--- src/rtl/lsu_pkg.sv ---
// Shared definitions for the load/store unit: funct3 codes, FSM encoding,
// and access-size / alignment helpers.
package lsu_pkg;

  localparam logic [2:0] F3_B  = 3'b000;
  localparam logic [2:0] F3_H  = 3'b001;
  localparam logic [2:0] F3_W  = 3'b010;
  localparam logic [2:0] F3_D  = 3'b011;
  localparam logic [2:0] F3_BU = 3'b100;
  localparam logic [2:0] F3_HU = 3'b101;
  localparam logic [2:0] F3_WU = 3'b110;

  typedef enum logic [2:0] {
    ST_IDLE   = 3'd0,
    ST_LOAD   = 3'd1,
    ST_RMW_RD = 3'd2,
    ST_WRITE  = 3'd3,
    ST_RESP   = 3'd4
  } lsu_state_e;

  // Access size in bytes; funct3[2] only selects zero-extension.
  function automatic logic [3:0] f3_size(input logic [2:0] f3);
    case (f3[1:0])
      2'b00:   return 4'd1;
      2'b01:   return 4'd2;
      2'b10:   return 4'd4;
      default: return 4'd8;
    endcase
  endfunction

  function automatic logic is_aligned(input logic [2:0] f3, input logic [2:0] lo);
    case (f3[1:0])
      2'b00:   return 1'b1;
      2'b01:   return ~lo[0];
      2'b10:   return (lo[1:0] == 2'b00);
      default: return (lo == 3'b000);
    endcase
  endfunction

  function automatic logic [2:0] force_align(input logic [2:0] f3, input logic [2:0] lo);
    case (f3[1:0])
      2'b00:   return lo;
      2'b01:   return {lo[2:1], 1'b0};
      2'b10:   return {lo[2], 2'b00};
      default: return 3'b000;
    endcase
  endfunction

  function automatic logic is_illegal(input logic is_store, input logic [2:0] f3);
    return is_store ? f3[2] : (f3 == 3'b111);
  endfunction

endpackage

--- src/rtl/lsu_lane_align.sv ---
// Byte-lane steering: extends the addressed lane of a read word for loads and
// merges store bytes into an old doubleword for read-modify-write. Pure combinational.
module lsu_lane_align
  import lsu_pkg::*;
#(
  parameter int XLEN = 64
) (
  input  logic [2:0]      funct3_i,
  input  logic [2:0]      addr_lo_i,
  input  logic [XLEN-1:0] old_word_i,
  input  logic [XLEN-1:0] store_data_i,
  input  logic [XLEN-1:0] rd_word_i,
  output logic [XLEN-1:0] merged_o,
  output logic [XLEN-1:0] load_val_o
);

  logic [XLEN-1:0] shifted;
  logic [XLEN-1:0] st_shift;
  logic [3:0]      size;
  logic [3:0]      lo_ext;
  logic [3:0]      hi_ext;

  always_comb begin
    shifted    = rd_word_i >> {addr_lo_i, 3'b000};
    load_val_o = shifted;
    case (funct3_i)
      F3_B:    load_val_o = {{(XLEN-8){shifted[7]}},   shifted[7:0]};
      F3_H:    load_val_o = {{(XLEN-16){shifted[15]}}, shifted[15:0]};
      F3_W:    load_val_o = {{(XLEN-32){shifted[31]}}, shifted[31:0]};
      F3_BU:   load_val_o = {{(XLEN-8){1'b0}},  shifted[7:0]};
      F3_HU:   load_val_o = {{(XLEN-16){1'b0}}, shifted[15:0]};
      F3_WU:   load_val_o = {{(XLEN-32){1'b0}}, shifted[31:0]};
      default: load_val_o = shifted;
    endcase
  end

  // A byte lane takes store data when it falls in [lo, lo+size).
  always_comb begin
    st_shift = store_data_i << {addr_lo_i, 3'b000};
    size     = f3_size(funct3_i);
    lo_ext   = {1'b0, addr_lo_i};
    hi_ext   = lo_ext + size;
    merged_o = old_word_i;
    for (int i = 0; i < 8; i++) begin
      if ((4'(i) >= lo_ext) && (4'(i) < hi_ext)) begin
        merged_o[8*i +: 8] = st_shift[8*i +: 8];
      end
    end
  end

endmodule

--- src/rtl/load_store_unit.sv ---
// Load/store unit: converts one byte..doubleword request into doubleword memory
// accesses (read, read-modify-write or full write) and reports result or fault.
module load_store_unit
  import lsu_pkg::*;
#(
  parameter int XLEN        = 64,
  parameter bit CHECK_ALIGN = 1'b1
) (
  input  logic            clk,
  input  logic            rst_n,
  input  logic            req_valid,
  output logic            req_ready,
  input  logic            req_is_store,
  input  logic [2:0]      req_funct3,
  input  logic [XLEN-1:0] req_addr,
  input  logic [XLEN-1:0] req_wdata,
  output logic            resp_valid,
  output logic [XLEN-1:0] resp_rdata,
  output logic            resp_misalign,
  output logic            resp_illegal,
  output logic            mem_read,
  output logic            mem_write,
  output logic [XLEN-1:0] mem_addr,
  output logic [XLEN-1:0] mem_wdata,
  input  logic [XLEN-1:0] mem_rdata
);

  lsu_state_e      state_q, state_d;
  logic [2:0]      f3_q, f3_d;
  logic [XLEN-1:0] addr_q, addr_d;
  logic [XLEN-1:0] sdata_q, sdata_d;
  logic [XLEN-1:0] wdata_q, wdata_d;
  logic [XLEN-1:0] rdata_q, rdata_d;
  logic            mis_q, mis_d;
  logic            ill_q, ill_d;

  logic [XLEN-1:0] merged;
  logic [XLEN-1:0] load_val;
  logic [2:0]      req_lo;
  logic            req_ill;
  logic            req_mis;

  lsu_lane_align #(.XLEN(XLEN)) u_align (
    .funct3_i     (f3_q),
    .addr_lo_i    (addr_q[2:0]),
    .old_word_i   (mem_rdata),
    .store_data_i (sdata_q),
    .rd_word_i    (mem_rdata),
    .merged_o     (merged),
    .load_val_o   (load_val)
  );

  assign req_ill = is_illegal(req_is_store, req_funct3);
  assign req_mis = CHECK_ALIGN && !is_aligned(req_funct3, req_addr[2:0]);
  assign req_lo  = CHECK_ALIGN ? req_addr[2:0] : force_align(req_funct3, req_addr[2:0]);

  always_comb begin
    state_d = state_q;
    f3_d    = f3_q;
    addr_d  = addr_q;
    sdata_d = sdata_q;
    wdata_d = wdata_q;
    rdata_d = rdata_q;
    mis_d   = mis_q;
    ill_d   = ill_q;
    case (state_q)
      ST_IDLE: begin
        if (req_valid) begin
          f3_d    = req_funct3;
          addr_d  = {req_addr[XLEN-1:3], req_lo};
          sdata_d = req_wdata;
          rdata_d = '0;
          mis_d   = 1'b0;
          ill_d   = 1'b0;
          if (req_ill) begin
            ill_d   = 1'b1;
            state_d = ST_RESP;
          end else if (req_mis) begin
            mis_d   = 1'b1;
            state_d = ST_RESP;
          end else if (!req_is_store) begin
            state_d = ST_LOAD;
          end else if (req_funct3[1:0] == 2'b11) begin
            wdata_d = req_wdata;
            state_d = ST_WRITE;
          end else begin
            state_d = ST_RMW_RD;
          end
        end
      end
      ST_LOAD: begin
        rdata_d = load_val;
        state_d = ST_RESP;
      end
      ST_RMW_RD: begin
        wdata_d = merged;
        state_d = ST_WRITE;
      end
      ST_WRITE: state_d = ST_RESP;
      ST_RESP:  state_d = ST_IDLE;
      default:  state_d = ST_IDLE;
    endcase
  end

  always_ff @(posedge clk or negedge rst_n) begin
    if (!rst_n) begin
      state_q <= ST_IDLE;
      f3_q    <= '0;
      addr_q  <= '0;
      sdata_q <= '0;
      wdata_q <= '0;
      rdata_q <= '0;
      mis_q   <= 1'b0;
      ill_q   <= 1'b0;
    end else begin
      state_q <= state_d;
      f3_q    <= f3_d;
      addr_q  <= addr_d;
      sdata_q <= sdata_d;
      wdata_q <= wdata_d;
      rdata_q <= rdata_d;
      mis_q   <= mis_d;
      ill_q   <= ill_d;
    end
  end

  // Strobes decode from state so an async reset removes them immediately.
  assign req_ready     = (state_q == ST_IDLE);
  assign resp_valid    = (state_q == ST_RESP);
  assign mem_read      = (state_q == ST_LOAD) || (state_q == ST_RMW_RD);
  assign mem_write     = (state_q == ST_WRITE);
  assign mem_addr      = {addr_q[XLEN-1:3], 3'b000};
  assign mem_wdata     = wdata_q;
  assign resp_rdata    = rdata_q;
  assign resp_misalign = mis_q;
  assign resp_illegal  = ill_q;

endmodule

--- config.mk ---
export PLATFORM = ihp-sg13g2
export DESIGN_NAME = load_store_unit
export DESIGN_NICKNAME = d
export VERILOG_FILES = /design/src/rtl/lsu_pkg.sv /design/src/rtl/lsu_lane_align.sv /design/src/rtl/load_store_unit.sv
export SDC_FILE = /design/constraint.sdc
export NUM_CORES = 1
export LEC_CHECK = 0
export BUFFER_PORTS_ARGS = -buffer_cell sg13g2_buf_2
export CAP_MARGIN = 10
export CORE_MARGIN = 25
export CORE_UTILIZATION = 60
export DETAILED_ROUTE_END_ITERATION = 10
export GPL_ROUTABILITY_DRIVEN = 0
export PLACE_DENSITY = 0.88
export SETUP_SLACK_MARGIN = 0.2
export SYNTH_ARGS = -nofsm -noshare
export SYNTH_HDL_FRONTEND = slang
export SYNTH_SLANG_ARGS = --single-unit
--- constraint.sdc ---
create_clock -name clk -period 3.2 [get_ports clk]
set_input_delay 0.32 -clock clk [delete_from_list [all_inputs] [get_ports clk]]
set_output_delay 0.32 -clock clk [all_outputs]
set_load 0.005 [all_outputs]
# Word-level counts from Yosys, hierarchy flattened
# Index checks and enable logic that the tools add are counted.
# word_totals
reg_bits	264
in_bits	199
elab_cells	96
# classes
addsub	1
magnitude_cmp	15
eq_ne	20
shifts	2
muxes	29
bitwise	1
reduce_logical	20
# ops
cell	n
2-to-1 mux 64 bit	6
one-hot mux 64 bit (6 select lines)	1
one-hot mux 64 bit (2 select lines)	2
2-to-1 mux 8 bit	8
<< shifter 64 x 6 -> 64 bit	1
>> shifter 64 x 6 -> 64 bit	1
less-than comparator 3 x 4 -> 1 bit (first input constant)	4
== test 3 bit (second input constant)	5
one-hot mux 4 bit (3 select lines)	1
== test 3 x 2 -> 1 bit (second input constant)	3
greater-or-equal comparator 3 bit (first input constant)	3
zero test 3 bit	3
2-to-1 mux 3 bit	3
one-hot mux 3 bit (3 select lines)	1
less-than comparator 1 x 4 -> 1 bit (first input constant)	2
less-than comparator 2 x 4 -> 1 bit (first input constant)	2
logical AND 1 bit	7
== test 2 bit (second input constant)	3
== test 3 x 1 -> 1 bit (second input constant)	2
greater-or-equal comparator 1 x 3 -> 1 bit (first input constant)	2
greater-or-equal comparator 2 x 3 -> 1 bit (first input constant)	2
zero test 2 bit	3
!= test 2 x 1 -> 1 bit (second input constant)	3
AND reduction 6 bit	1
11 further kinds	19

# Logic depth before layout (Yosys ltp)
# Gate-level depths: netlist of run 1.
# depth
ltp_word	7
mapped_depth	11
mapped_depth_nobuf	5

# Cells and area by module
# A second synthesis of run 1 with hierarchy kept.
# unflattened
hier_cells	1606
area_unflattened_um2	28211.9
# by_module_without_submodules
module	instances	cells_each	area_per_inst_um2
load_store_unit	1	1001	20210.5
lsu_lane_align	1	605	8001.4

# Worst setup path after synthesis of run 1
# OpenSTA, ideal clock, no wires.
# synth_path
path_kind	input to register
startpoint	input req_funct3[1]
endpoint	register wdata_q[63], in the netlist mem_wdata[63]
setup_ns	0.119
t_arrival_ns	1.275
setup_slack_ns	1.806
stages	9
cell_sequence	buf_4 > a21o_1 > nor3_1 > and3_2 > buf_8 > buf_16 > buf_16 > mux2_1 > a21o_1
# synth_between
elab_chain_len	4
# synth_lines
item	line_no	source
from (decl)	load_store_unit.sv:14	input logic [2:0] req_funct3,
== test 2 bit, or another cell as far along	lsu_pkg.sv:32	case (f3[1:0])
one-hot mux 1 bit (3 select lines) or 2-to-1 mux 1 bit (tied branches)	lsu_pkg.sv:32, lsu_pkg.sv:50	
!= test 2 x 1 -> 1 bit (no source line) or != test 2 bit (tied branches)	n/a	
AND reduction 6 bit (no source line) *	n/a	
to (signal assigned)	load_store_unit.sv:120	wdata_q <= wdata_d;
to (decl)	load_store_unit.sv:32	logic [XLEN-1:0] wdata_q, wdata_d;
# Every way passes the cells marked *; elsewhere a longest branch is shown, timed or not.
# A chain may end at the register's enable or synchronous reset.

# Final worst setup path of run 1
# layout_path
startpoint	register addr_q[0]
endpoint	register wdata_q[48], in the netlist mem_wdata[48]
# layout_between
elab_chain_len	5
# layout_lines
item	line_no	source
from (decl)	load_store_unit.sv:30	logic [XLEN-1:0] addr_q, addr_d;
from (signal assigned)	load_store_unit.sv:118	addr_q <= addr_d;
adder 3 x 4 -> 4 bit	lsu_lane_align.sv:42	hi_ext = lo_ext + size;
less-than comparator 3 x 4 -> 1 bit	lsu_lane_align.sv:45	if ((4'(i) >= lo_ext) && (4'(i) < hi_ext)) begin
logical AND 1 bit	lsu_lane_align.sv:45	
2-to-1 mux 8 bit *	lsu_lane_align.sv:45	
one-hot mux 64 bit (2 select lines) *	load_store_unit.sv:66	case (state_q)
# Marks and branches as above.

==> results summary, run 1 <==
In the global route stage, overall resource usage came out at between 10% and 20%. Per report_power, the sequential group accounts for around 43% of the total. The clock tree from TritonCTS is done. Setup total negative slack on the finished layout was measured at 0 ps.

The core area came out at 0.0470 mm2. The area added between synthesis and finish is 16.5%. IR analysis of the VDD net gives a maximum drop of 4.20 mV. For this design the static power due to leakage is about 1100 nW. In this run the critical register-to-register path is launched from addr_q[0]. The post-synthesis cell type count is 31. The tightest min-delay check is of the primary input to register type. The storage element area came out at 0.0129 mm2. The most used standard cell by instance count after synthesis is sg13g2_mux2_1. The maximum number of pins on one net before global-route repair is 9. In the post-synthesis netlist, the biggest area contributors are sg13g2_dfrbpq_1, sg13g2_mux2_1, sg13g2_mux4_1, sg13g2_a22oi_1, sg13g2_buf_1. The number of max-fanout violations in the final report is 0. The largest total area in the synthesized netlist belongs to sg13g2_dfrbpq_1. The via count of the first global-routing pass came out at ~13,000. The share of the clock period used by the worst path came out at between 60% and 70%.

The worst setup slack for register-to-register paths came out at 1050 ps. The worst setup path is launched from a register. The clock reaches the later pin of the worst-skew pair after around 310 ps.

The worst endpoint data arrival time is ~2300 ps. In this run the deepest clock path goes through 3 buffers. The number of violations of the max-capacitance limit is 0.

The number of antenna violations at the first check in global routing is 0. Wire segments on Metal4 add up to 7020 um in the final route. Between clock sinks in the finished design, the worst skew comes to approximately 18 ps. The quantity of gates resized following cts is 0.

The first-iteration detailed-routing DRC count came out at 1,113. In this run the critical register-to-register path is captured at mem_wdata[48]. In the final design database the tool counted approximately 2,000 nets. Hold repair after CTS inserted 0 buffers. The row count came out at 57. Counting I/O delays and the setup requirement, the final critical path takes between 2000 and 2500 ps. The number of instances on the worst hold path is 2. The proportion of netlist area held by the largest area contributor came out at a little under half. The overall via count from detail_route is around 13,000. The count of cells along the worst register-to-register path came out at 10. The number of instances in the synthesized netlist came out at roughly 1,400. The design internal power came out at approximately 12 mW.

The filler cell count is approximately 1,900. Global routing finished with a remaining overflow of 0. The tapcell count came out at 0. During placement, the flow inserted port buffers numbering ~390.

The ratio of routed vias to standard cells is 7.31. The die outline height is between 200 and 300 um. The share of total power in combinational logic is about two fifths.

The maximum frequency from static timing analysis came out at 0.465 GHz. Along the worst path, the maximum fanout reaches 8. Clock-pin slew was measured on the worst setup and hold paths at roughly 30 ps. The worst max-slew margin expressed relative to the limit is between 60% and 70%. Setup violations remaining at the end of the flow were counted as 0.

Sequential elements use between 40% and 50% of the synthesized area. The initial core utilization is approximately 61%. The Metal2 routed wirelength after detailed routing is roughly 36,000 um. The half-perimeter wire length of the detailed placement result is 65,300 um. The detailed-router iteration count before antenna repair is 4. In this run the clock root is driven by a sg13g2_buf_8. The ratio of cells with drive above 1 in the final layout is 24.8%. The number of hold violations in the final report is 0. Counting the buffers created by CTS gives 42. In this run the post-CTS setup repair buffer count came out at 0. The total of flip-flops plus latches after synthesis came out at around 260. The switching portion of total power is about 29%. The number of clock sinks came out at 264. The final count of pins violating max slew is 0. After synthesis, the most frequently instantiated cells are sg13g2_mux2_1, sg13g2_dfrbpq_1, sg13g2_buf_1. After detailed routing, the Metal3 layer carries 36,300 um of wire. The worst hold margin is 203 ps. The first global-routing pass estimated around 110,000 um of wire. The count of boundary I/O pins is 397. The switching power of the nets came out at ~4.7 mW.

Wires add up to roughly 80,000 um. For the pin with the worst max-slew slack, the measured transition is 808 ps. STA classifies the critical path endpoint as a register. Among all flip-flop cells after synthesis, the most frequent one is sg13g2_dfrbpq_1. The run finished with clean final reports. The worst hold path begins at req_addr[60]. In this run the horizontal extent of the chip is between 200 and 300 um. The die outline area is slightly above 0.07 mm2. For the worst setup path, the data required time is between 3000 and 4000 ps.

The antenna diode instance count is 0. The worst hold path terminates at addr_q[60]. A synthesized cell averages approximately 20 um2. The count of unresolved DRC violations after routing came out at 0.

The yosys synthesis warning count is 1. The multi-input combinational cells in the finished layout cover a total of roughly 0.013 mm2. In this run the power density over the cells is just under 500 mW/mm2. The clock group share of total power came out at 18.5%.

The average wire per cell in the routed design came out at between 40 and 50 um. The depth of the CTS H-tree came out at 3. Setup repair after global routing left no endpoint under its margin.

The critical path in this run is classified as register to register. The remaining antenna violation count is 0. The synthesized area came out at between 0.02 and 0.03 mm2.
## state kept, by name, indices dropped and copies added (netlist names)
name,cells
resp_illegal,1
state_q,3
resp_rdata,64
sdata_q,64
addr_q,64
mem_wdata,64
resp_misalign,1
f3_q,3
## placed cells by master, fill, tap and decap left out, drive strengths merged
| master | netlist | layout |
|---|---|---|
| and2 | 29 | 29 |
| and4 | 2 | 2 |
| nor2b | 36 | 36 |
| nor4 | 1 | 1 |
| nand3 | 13 | 13 |
| nand2b | 10 | 10 |
| nor3 | 12 | 12 |
| nor2 | 15 | 15 |
| buf | 215 | 627 |
| and3 | 1 | 1 |
| mux2 | 422 | 422 |
| dfrbpq | 264 | 264 |
| o21ai | 69 | 69 |
| mux4 | 35 | 35 |
| inv | 12 | 12 |
| a21oi | 39 | 39 |
| a221oi | 26 | 26 |
| a22oi | 88 | 88 |
| tielo | 1 | 3 |
| a21o | 22 | 22 |
| nand2 | 97 | 97 |
| or2 | 6 | 6 |
## through the flow
step	instance area, um2	instances	power (mW)	util [%]	setup WS (ps)
final	33400	1829	16.3	71.1	1050
after global routing	33400	1829	16.8	71.1	921
after CTS	33400	1829	16.2	71.1	1100
after detailed placement	31400	1780	13.1	66.8	1100
after global placement	31400	1780	12.9	66.8	1190
after floorplan	28700	1417	11.3	-	1810
## per-layer routing
layer   global-route usage, %  vias up  share of wire [%]
Metal2                   32.3     6426                 45
Metal5                      0        -               0.18
Metal4                   1.80       20                8.8
Metal3                   22.5      797                 46
Metal1                      -     6133                  -
## worst max-delay path: stages, from the launching register on
cell and delay, ps:
sg13g2_dfrbpq_1 240, sg13g2_buf_1 190, sg13g2_buf_1 170, sg13g2_buf_1 190, sg13g2_buf_1 230, sg13g2_buf_1 260, sg13g2_mux2_1 240, sg13g2_a22oi_1 130
sg13g2_o21ai_1 100, sg13g2_mux2_1 140, sg13g2_mux2_1 130
## cell type report
type | count | share of cell area, %
multi-input combinational | 923 | 40.2
sequential | 264 | 38.7
timing repair buffer | 578 | 14.7
clock buffer | 49 | 6.07
inverter | 12 | 0.217
tie | 3 | 0.0652
## cell families (layout without fill, tap and decap cells)
logic type	count (synthesis)	count (layout)	synth area share, %
AND/OR/NAND/NOR	222	222	6.41
multiplexers	457	457	31.4
other	1	3	0.0253
buffers and inverters	227	639	8.04
flip-flops	264	264	45.1
AO/OA/AOI/OAI	244	244	9.06
## worst max-delay path by stage
stage                   from             to  cells after the start
2_1_floorplan  req_funct3[1]  mem_wdata[63]                      9
5_1_grt            addr_q[0]  mem_wdata[48]                     10
4_1_cts            addr_q[0]  mem_wdata[48]                     10
3_5_place_dp       req_valid     addr_q[58]                      9
6_report           addr_q[0]  mem_wdata[48]                     10
3_3_place_gp       req_valid     addr_q[61]                      9
## power groups by stage
| stage | Sequential [mW] | Clock, mW | Combinational (mW) |
|---|---|---|---|
| final | 7.02 | 3.01 | 6.23 |
| after global routing | 7.12 | 3.12 | 6.59 |
| after CTS | 7.00 | 3.01 | 6.15 |
| after detailed placement | 7.01 | 0 | 6.08 |
| after global placement | 6.97 | 0 | 5.92 |
| after floorplan | 6.69 | 0 | 4.57 |
Note: power is estimated with default switching activity, not from simulation.
==> run 2: changes to the inputs <==
- ABC_AREA: default -> 1
- CORE_UTILIZATION: 60 -> 56
- PLACE_DENSITY: 0.88 -> 0.83
- clock period: 3.2 -> 2.1 ns (I/O delays scaled with it)
==> results summary, run 2 <==
The worst max-slew margin expressed relative to the limit came out at 85.2% (was 67.8%). The area added between synthesis and finish is 18.6% (was 16.5%). The routed length on Metal3 came out at 38,700 um (was 36,300 um).

The category of the worst setup path capture point was a register (unchanged). The first-iteration detailed-routing DRC count was 1,702 (was 1,113). The end point of the most critical hold path is sdata_q[27] (was addr_q[60]).

The filler cell count came out at 2,488 (was 1,944). The count of nets after finishing came out at 2,593 (was 2,023). The post-synthesis cell type count was 33 (was 31).

The detailed-router iteration count before antenna repair came out at 5 (was 4). The worst endpoint data arrival time is 1990 ps (was 2330 ps). The core area came out at 0.0501 mm2 (was 0.0470 mm2). The non-filler instance count after layout came to 2,399 (was 1,829).

The Metal2 routed wirelength after detailed routing was 37,600 um (was 36,100 um). The average wire per cell in the routed design was 35.9 um (was 43.5 um). The most used standard cell by instance count after synthesis was sg13g2_nand2_1 (was sg13g2_mux2_1). The data required time of the worst path is 2280 ps (was 3380 ps).

The hold path startpoint is req_wdata[27] (was req_addr[60]). Cell types with the largest area share after synthesis: sg13g2_dfrbpq_1, sg13g2_nand2_1, sg13g2_o21ai_1, sg13g2_a21oi_1, sg13g2_mux2_1 (was sg13g2_dfrbpq_1, sg13g2_mux2_1, sg13g2_mux4_1, sg13g2_a22oi_1, sg13g2_buf_1). The proportion of netlist area held by the largest area contributor is 45.5% (was 45.1%). The ratio of cells with drive above 1 in the final layout came to 23.6% (was 24.8%). The antenna diode instance count is 0 (unchanged). The via count of the first global-routing pass is 15,700 (was 13,400). The power density normalized to cell area is 750 mW/mm2 (was 487 mW/mm2). The share of the clock period used by the worst path came out at 86.1% (was 67.2%). The number of antenna violations at the first check in global routing is 0 (unchanged). The clock input transition at the sequential cells of the worst setup and hold paths is 30 ps (about the same). The overall via count from detail_route is 16,100 (was 13,400). The leakage power is 1260 nW (was 1130 nW). The startpoint kind of the worst setup timing path is a register (unchanged). The global-route usage over all layers came out at 14.3% (was 13.9%). Unrepaired setup endpoints after global routing: false (unchanged). The number of instances in the synthesized netlist came out at 1,915 (was 1,415). The die outline height was 275 um (was 269 um).

The count of unresolved DRC violations after routing is 0 (unchanged). The row count is 59 (was 57). The largest fanout on the critical path is 8 (unchanged). The maximum count of clock buffers along a single path came out at 3 (unchanged). The remaining antenna violation count is 0 (unchanged). The overflow left after global routing came out at 0 (unchanged). The number of hold violations in the final report came out at 0 (unchanged). The most common flop cell mapped by yosys is sg13g2_dfrbpq_1 (unchanged). The half-perimeter wire length of the detailed placement result is 72,300 um (was 65,300 um). Run status: finished clean (unchanged). The Metal4 wire length is 9210 um (was 7020 um). The launch instance of the worst register-to-register path is addr_q[0] (unchanged). The tapcell count is 0 (unchanged). The total routed wirelength came out at 86,100 um (was 79,600 um). The largest clock skew in the final design came out at 23.1 ps (was 18.3 ps). The final setup violation count came out at 0 (unchanged). The most common cell after layout, fill and taps aside is sg13g2_buf_2 (was sg13g2_mux2_1). The mean area per synthesized cell was 14.8 um2 (was 20.3 um2). The worst supply voltage drop on vdd came to 17.5 mV (was 4.20 mV). The path type of the worst setup path is register to register (unchanged). The ratio of routed vias to standard cells was 6.69 (was 7.31). The TritonCTS buffer count was 42 (unchanged). The synthesized area is 0.0284 mm2 (was 0.0287 mm2). The count of cells along the worst register-to-register path came out at 13 (was 10). The die outline area came out at 0.0758 mm2 (was 0.0722 mm2).

The maximum frequency from static timing analysis came out at 0.553 GHz (was 0.465 GHz). The clock tree from TritonCTS is done (unchanged). The shortest clock period the worst path allows after layout is 1810 ps (was 2150 ps). The number of instances on the worst hold path is 3 (was 2).

The number of violations of the max-capacitance limit came out at 0 (unchanged). The yosys synthesis warning count is 1 (unchanged). The number of buffers inserted by port buffering was 393 (unchanged). The fraction of the yosys area taken by sequential cells is 45.5% (was 45.1%).

Commonest cells after routing, fill and taps aside: sg13g2_buf_2, sg13g2_nand2_1, sg13g2_dfrbpq_1, sg13g2_o21ai_1, sg13g2_buf_1 (was sg13g2_mux2_1, sg13g2_buf_2, sg13g2_dfrbpq_1, sg13g2_buf_1, sg13g2_nand2_1). The number of max-fanout violations in the final report is 0 (unchanged). The total of flip-flops plus latches after synthesis is 264 (unchanged). The measured slew at the worst slew-check pin is 372 ps (was 808 ps). The maximum number of pins on one net before global-route repair came out at 9 (unchanged).

The cell type with the highest aggregate area in the netlist was sg13g2_dfrbpq_1 (unchanged). The count of boundary I/O pins is 397 (unchanged). The depth of the CTS H-tree came out at 3 (unchanged). The worst setup slack for register-to-register paths is 290 ps (was 1050 ps). The global-route wire length before repair came to 123,000 um (was 112,000 um). The width of the die came out at 275 um (was 269 um). The class of the tightest hold or removal check was primary input to register (unchanged).

The number of clock sinks is 264 (unchanged). The destination of the worst register-to-register timing path was resp_rdata[0] (was mem_wdata[48]). The initial core utilization was 56.7% (was 61.1%).

The cell chosen for the clock root was sg13g2_buf_8 (unchanged). Most common library cells after synthesis: sg13g2_nand2_1, sg13g2_dfrbpq_1, sg13g2_o21ai_1 (was sg13g2_mux2_1, sg13g2_dfrbpq_1, sg13g2_buf_1). The final total negative setup slack came out at 0 ps (unchanged). The number of placed cells counting well taps came out at 2,350 (was 1,780). The insertion delay to the later sink of the worst-skew pair is 320 ps (was 310 ps).

The final count of pins violating max slew came to 0 (unchanged).
[run 2: cell count changes after synthesis, moves of 35 or more]
cell,previous run,this run
sg13g2_mux2_1,420,99
sg13g2_nand2_1,97,349
sg13g2_o21ai_1,69,235
sg13g2_a21oi_1,38,203
sg13g2_inv_1,10,121
sg13g2_nor2_1,12,106
sg13g2_a22oi_1,88,29
sg13g2_nand3_1,13,56
sg13g2_a21oi_2,1,40
sg13g2_mux4_1,35,0
[run 2: area by class of cell]
class	count	area [um2]	share of cell area, %
inverters	136	778	2.31
flip-flops and latches	264	12900	38.4
repair buffers	655	5600	16.6
tie cells	3	21.8	0.0646
multi-input cells	1292	12300	36.6
clock buffers	49	2030	6.01
[run 2: critical path, stage by stage, from the launching register on]
cell	delay (ps)
sg13g2_dfrbpq_2	240
sg13g2_buf_2	140
sg13g2_buf_1	140
sg13g2_buf_4	150
sg13g2_buf_8	80
sg13g2_buf_1	140
sg13g2_buf_1	160
sg13g2_nand2_1	70
sg13g2_o21ai_1	100
sg13g2_nand2b_1	120
sg13g2_o21ai_1	70
sg13g2_o21ai_1	130
sg13g2_nand2_1	100
sg13g2_o21ai_1	50
[run 2: what timing repair did]
action	4_1_cts	5_1_grt
hold buffers	0	0
endpoints found under the hold margin	0	0
setup endpoints to repair	0	49
setup buffers	0	0
gates resized for setup	0	7
[run 2: through the flow]
stage,hold slack [ps],instance area [um2],power (mW),util [%],setup slack [ps]
4_1_cts,51.3,33700,25.0,67.2,220
6_report,78.2,33700,25.3,67.3,292
5_1_grt,48.5,33700,26.4,67.3,201
3_3_place_gp,278,31700,20.0,63.2,398
3_5_place_dp,284,31700,20.3,63.2,224
2_1_floorplan,268,28400,17.0,-,808
[run 2: kinds of logic (layout without fill, tap and decap cells)]
family / after synthesis / in the layout / synth area share (%)
other: 1 / 3 / 0.0255
flip-flops: 264 / 264 / 45.5
AND/OR/NAND/NOR: 657 / 657 / 18.6
AO/OA/AOI/OAI: 535 / 535 / 18.5
XOR/XNOR: 1 / 1 / 0.0511
multiplexers: 99 / 99 / 6.32
buffers and inverters: 358 / 840 / 11.1
[run 2: how the worst max path moves through the flow]
| stage | startpoint | to | cells after the start |
|---|---|---|---|
| final | addr_q[0] | resp_rdata[0] | 13 |
| after floorplan | f3_q[1] | mem_wdata[52] | 14 |
| after global placement | state_q[0] | addr_q[57] | 9 |
| after detailed placement | addr_q[0] | resp_rdata[41] | 14 |
| after CTS | addr_q[0] | resp_rdata[41] | 14 |
| after global routing | addr_q[0] | resp_rdata[27] | 14 |
[run 2: per-layer routing]
| metal | vias up | GRT usage, % | part of all wire [%] |
|---|---|---|---|
| Metal1 | 7516 | - | - |
| Metal2 | 7389 | 33.3 | 44 |
| Metal3 | 1074 | 23.1 | 45 |
| Metal4 | 72 | 2.12 | 11 |
| Metal5 | - | 0.104 | 0.71 |
[run 2: power by group]
part | total, mW | switching (mW) | internal, mW
registers | 10.9 | 0.905 | 10.0
logic | 9.74 | 6.00 | 3.74
clock network | 4.63 | 1.56 | 3.07
total | 25.3 | 8.47 | 16.8
==> run 3: changes to the inputs <==
==> constraint.sdc (replaced) <==
create_clock -name clk -period 2.1 [get_ports clk]
set_input_delay 0.105 -clock clk [delete_from_list [all_inputs] [get_ports clk]]
set_output_delay 0.105 -clock clk [all_outputs]
set_load 0.005 [all_outputs]
==> results summary, run 3 (synthesized netlist as in run 2, its figures left out) <==
Run status: finished clean (unchanged). The destination of the critical timing path is mem_wdata[54] (was resp_rdata[0]). The number of max-fanout violations in the final report came out at 0 (unchanged). The global routing's busiest layer is Metal2 (unchanged). The ratio of routed vias to standard cells was 6.75 (was 6.69). The Metal3 layer usage reported by global route is 23.6% (was 23.1%). The worst hold margin came out at 21.2 ps (was 78.2 ps).

The die outline height came out at 275 um (unchanged). The share of total power in combinational logic came to 38.8% (was 38.5%). The shortest clock period the worst path allows after layout is 1840 ps (was 1810 ps). The power consumption came to 25.5 mW (was 25.3 mW).

The maximum frequency from static timing analysis came out at 0.544 GHz (was 0.553 GHz). The global-route usage over all layers came out at 15.2% (was 14.3%). The category of the worst setup path capture point is a register (unchanged). The average wire per cell in the routed design came to 36.3 um (was 35.9 um). The total routed wirelength is 91,400 um (was 86,100 um). The path type of the worst setup path was register to register (unchanged). The clock input transition at the sequential cells of the worst setup and hold paths came to 30 ps (about the same). The via count of the first global-routing pass came to 16,400 (was 15,700). The overflow left after global routing was 0 (unchanged). The largest clock skew in the final design is 16.9 ps (was 23.1 ps). The worst endpoint data arrival time came out at 2030 ps (was 1990 ps). The antenna diode instance count was 0 (unchanged). The measured slew at the worst slew-check pin came out at 390 ps (was 372 ps). The core area came to 0.0501 mm2 (unchanged).

The width of the die is 275 um (unchanged). The data required time of the worst path was 2290 ps (was 2280 ps). The launch instance of the worst register-to-register path is addr_q[1] (was addr_q[0]).

The final setup violation count is 0 (unchanged). The maximum count of clock buffers along a single path is 3 (unchanged). The switching portion of total power came out at 33.7% (was 33.5%).

The remaining antenna violation count is 0 (unchanged). Unrepaired setup endpoints after global routing: true (was false). The initial core utilization came out at 56.7% (unchanged). The Metal2 global-route usage was 35.7% (was 33.3%).

The destination of the worst register-to-register timing path is mem_wdata[54] (was resp_rdata[0]). The maximum number of pins on one net before global-route repair is 9 (unchanged). The number of violations of the max-capacitance limit came out at 0 (unchanged). The most common cell after layout, fill and taps aside is sg13g2_buf_2 (unchanged). The half-perimeter wire length of the detailed placement result is 72,300 um (about the same). The cell area after layout was 0.0357 mm2 (was 0.0337 mm2).

The fraction of Metal4 tracks used by global routing came out at 2.81% (was 2.12%). The row count is 59 (unchanged). The number of hold violations in the final report is 0 (unchanged). The count of nets after finishing came out at 2,716 (was 2,593). The delay of the slowest cell on the worst path came out at 280 ps (was 240 ps). The class of the tightest hold or removal check is primary input to register (unchanged).

The count of cells along the worst register-to-register path came to 9 (was 13). The count of boundary I/O pins is 397 (unchanged). The largest fanout on the critical path is 8 (unchanged). The ratio of cells with drive above 1 in the final layout came out at 22.3% (was 23.6%). List of cells traversed by the critical path: inv_2 > buf_1 > buf_1 > buf_2 > nor3_1 > a21oi_1 > o21ai_1 > o21ai_1 > a21oi_2 (was buf_2 > buf_1 > buf_4 > buf_8 > buf_1 > buf_1 > nand2_1 > o21ai_1 > nand2b_1 > o21ai_1 > o21ai_1 > nand2_1 > o21ai_1). The switching power of the nets is 8.60 mW (was 8.47 mW). The startpoint kind of the worst setup timing path was a register (unchanged). The power density normalized to cell area came out at 715 mW/mm2 (was 750 mW/mm2). The buffer count from post-CTS setup fixing is 0 (unchanged).

The worst supply voltage drop on vdd came out at 41.9 mV (was 17.5 mV). Commonest cells after routing, fill and taps aside: sg13g2_buf_2, sg13g2_nand2_1, sg13g2_dfrbpq_1, sg13g2_o21ai_1, sg13g2_buf_1 (unchanged). The number of clock sinks came out at 264 (unchanged). The count of unresolved DRC violations after routing is 0 (unchanged). The insertion delay to the later sink of the worst-skew pair is 320 ps (about the same).

The tapcell count was 0 (unchanged). The final count of pins violating max slew is 0 (unchanged). The cell with the biggest individual delay on the critical path is sg13g2_dfrbpq_1 (was sg13g2_dfrbpq_2). The design internal power was 16.9 mW (was 16.8 mW).

The detailed-router iteration count before antenna repair is 5 (unchanged). The clock group share of total power is 18.3% (about the same). The final total negative setup slack came to 0 ps (unchanged). The cell chosen for the clock root is sg13g2_buf_8 (unchanged). The worst setup slack for register-to-register paths came out at 260 ps (was 290 ps). The TritonCTS buffer count is 42 (unchanged). The area added between synthesis and finish is 25.6% (was 18.6%).

The worst max-slew margin expressed relative to the limit came out at 84.5% (was 85.2%). The number of buffers inserted by port buffering came out at 393 (unchanged). The global-route wire length before repair came out at 130,000 um (was 123,000 um). The number of antenna violations at the first check in global routing came to 0 (unchanged). The depth of the CTS H-tree came out at 3 (unchanged). The fraction of power consumed by sequential logic was 42.9% (was 43.2%). The leakage power is 1200 nW (was 1260 nW). The total placed instance area came out at 0.0316 mm2 (was 0.0317 mm2). The source of the critical timing path is addr_q[1] (was addr_q[0]). The first-iteration detailed-routing DRC count was 1,599 (was 1,702). The share of the clock period used by the worst path was 87.5% (was 86.1%). The clock tree from TritonCTS is done (unchanged). The die outline area is 0.0758 mm2 (unchanged). The overall via count from detail_route came out at 17,000 (was 16,100).
==> run 3: changes by cell type in the layout (fill, tap and decap cells not counted), sizes merged <==
cell         previous run  this run
dlygate4sd3             0       125
buf                   704       702
==> run 3: how the worst min path moves through the flow <==
stage | depth (start not counted) | slack (ps) | to | startpoint
finish | 3 | 20 | f3_q[1] | req_funct3[1]
detailed placement | 2 | 280 | resp_rdata[54] | resp_rdata[54]
global placement | 2 | 280 | sdata_q[7] | sdata_q[7]
CTS | 3 | 1 | f3_q[1] | req_funct3[1]
global route | 2 | 0.2 | sdata_q[62] | req_wdata[62]
floorplan | 0 | 200 | addr_q[0] | rst_n
==> run 3: what timing repair did <==
| item | in CTS | in global routing |
|---|---|---|
| setup endpoints to repair | 0 | 38 |
| gates resized for setup | 0 | 10 |
| hold buffers | 125 | 0 |
| hold endpoints to repair | 128 | 0 |
==> run 3: through the flow <==
stage	cells	utilization, %	setup slack, ps
3_3_place_gp	2348	63.1	422
3_5_place_dp	2348	63.1	334
5_1_grt	2522	71.2	196
6_report	2522	71.2	262
2_1_floorplan	1917	-	808
4_1_cts	2522	71.2	297
==> run 3: critical path, delay by kind of cell (launching register included) <==
kind                   cells  cell delay [ps]
AO/OA/AOI/OAI              4              680
buffers and inverters      4              680
flip-flops                 1              280
AND/OR/NAND/NOR            1               70
==> run 3: routing by layer <==
layer	up-vias	part of all wire, %	wire [um]
Metal1	7770	-	-
Metal2	7979	45	41100
Metal3	1195	43	39500
Metal4	69	11	10200
Metal5	-	0.67	609
==> run 3: area by class of cell <==
| class | count | area [um2] |
|---|---|---|
| repair buffers | 778 | 7580 |
| multi-input cells | 1292 | 12400 |
| tie cells | 3 | 21.8 |
| fillers | 2251 | 14400 |
| flip-flops and latches | 264 | 12900 |
| inverters | 136 | 778 |
| clock buffers | 49 | 2030 |
==> run 3: power groups by stage <==
stage	Clock, mW	Combinational [mW]	Sequential [mW]
finish	4.66	9.91	10.9
global route	4.82	10.6	11.1
CTS	4.61	9.52	10.9
detailed placement	0	9.29	10.9
global placement	0	9.07	10.8
floorplan	0	6.37	10.6
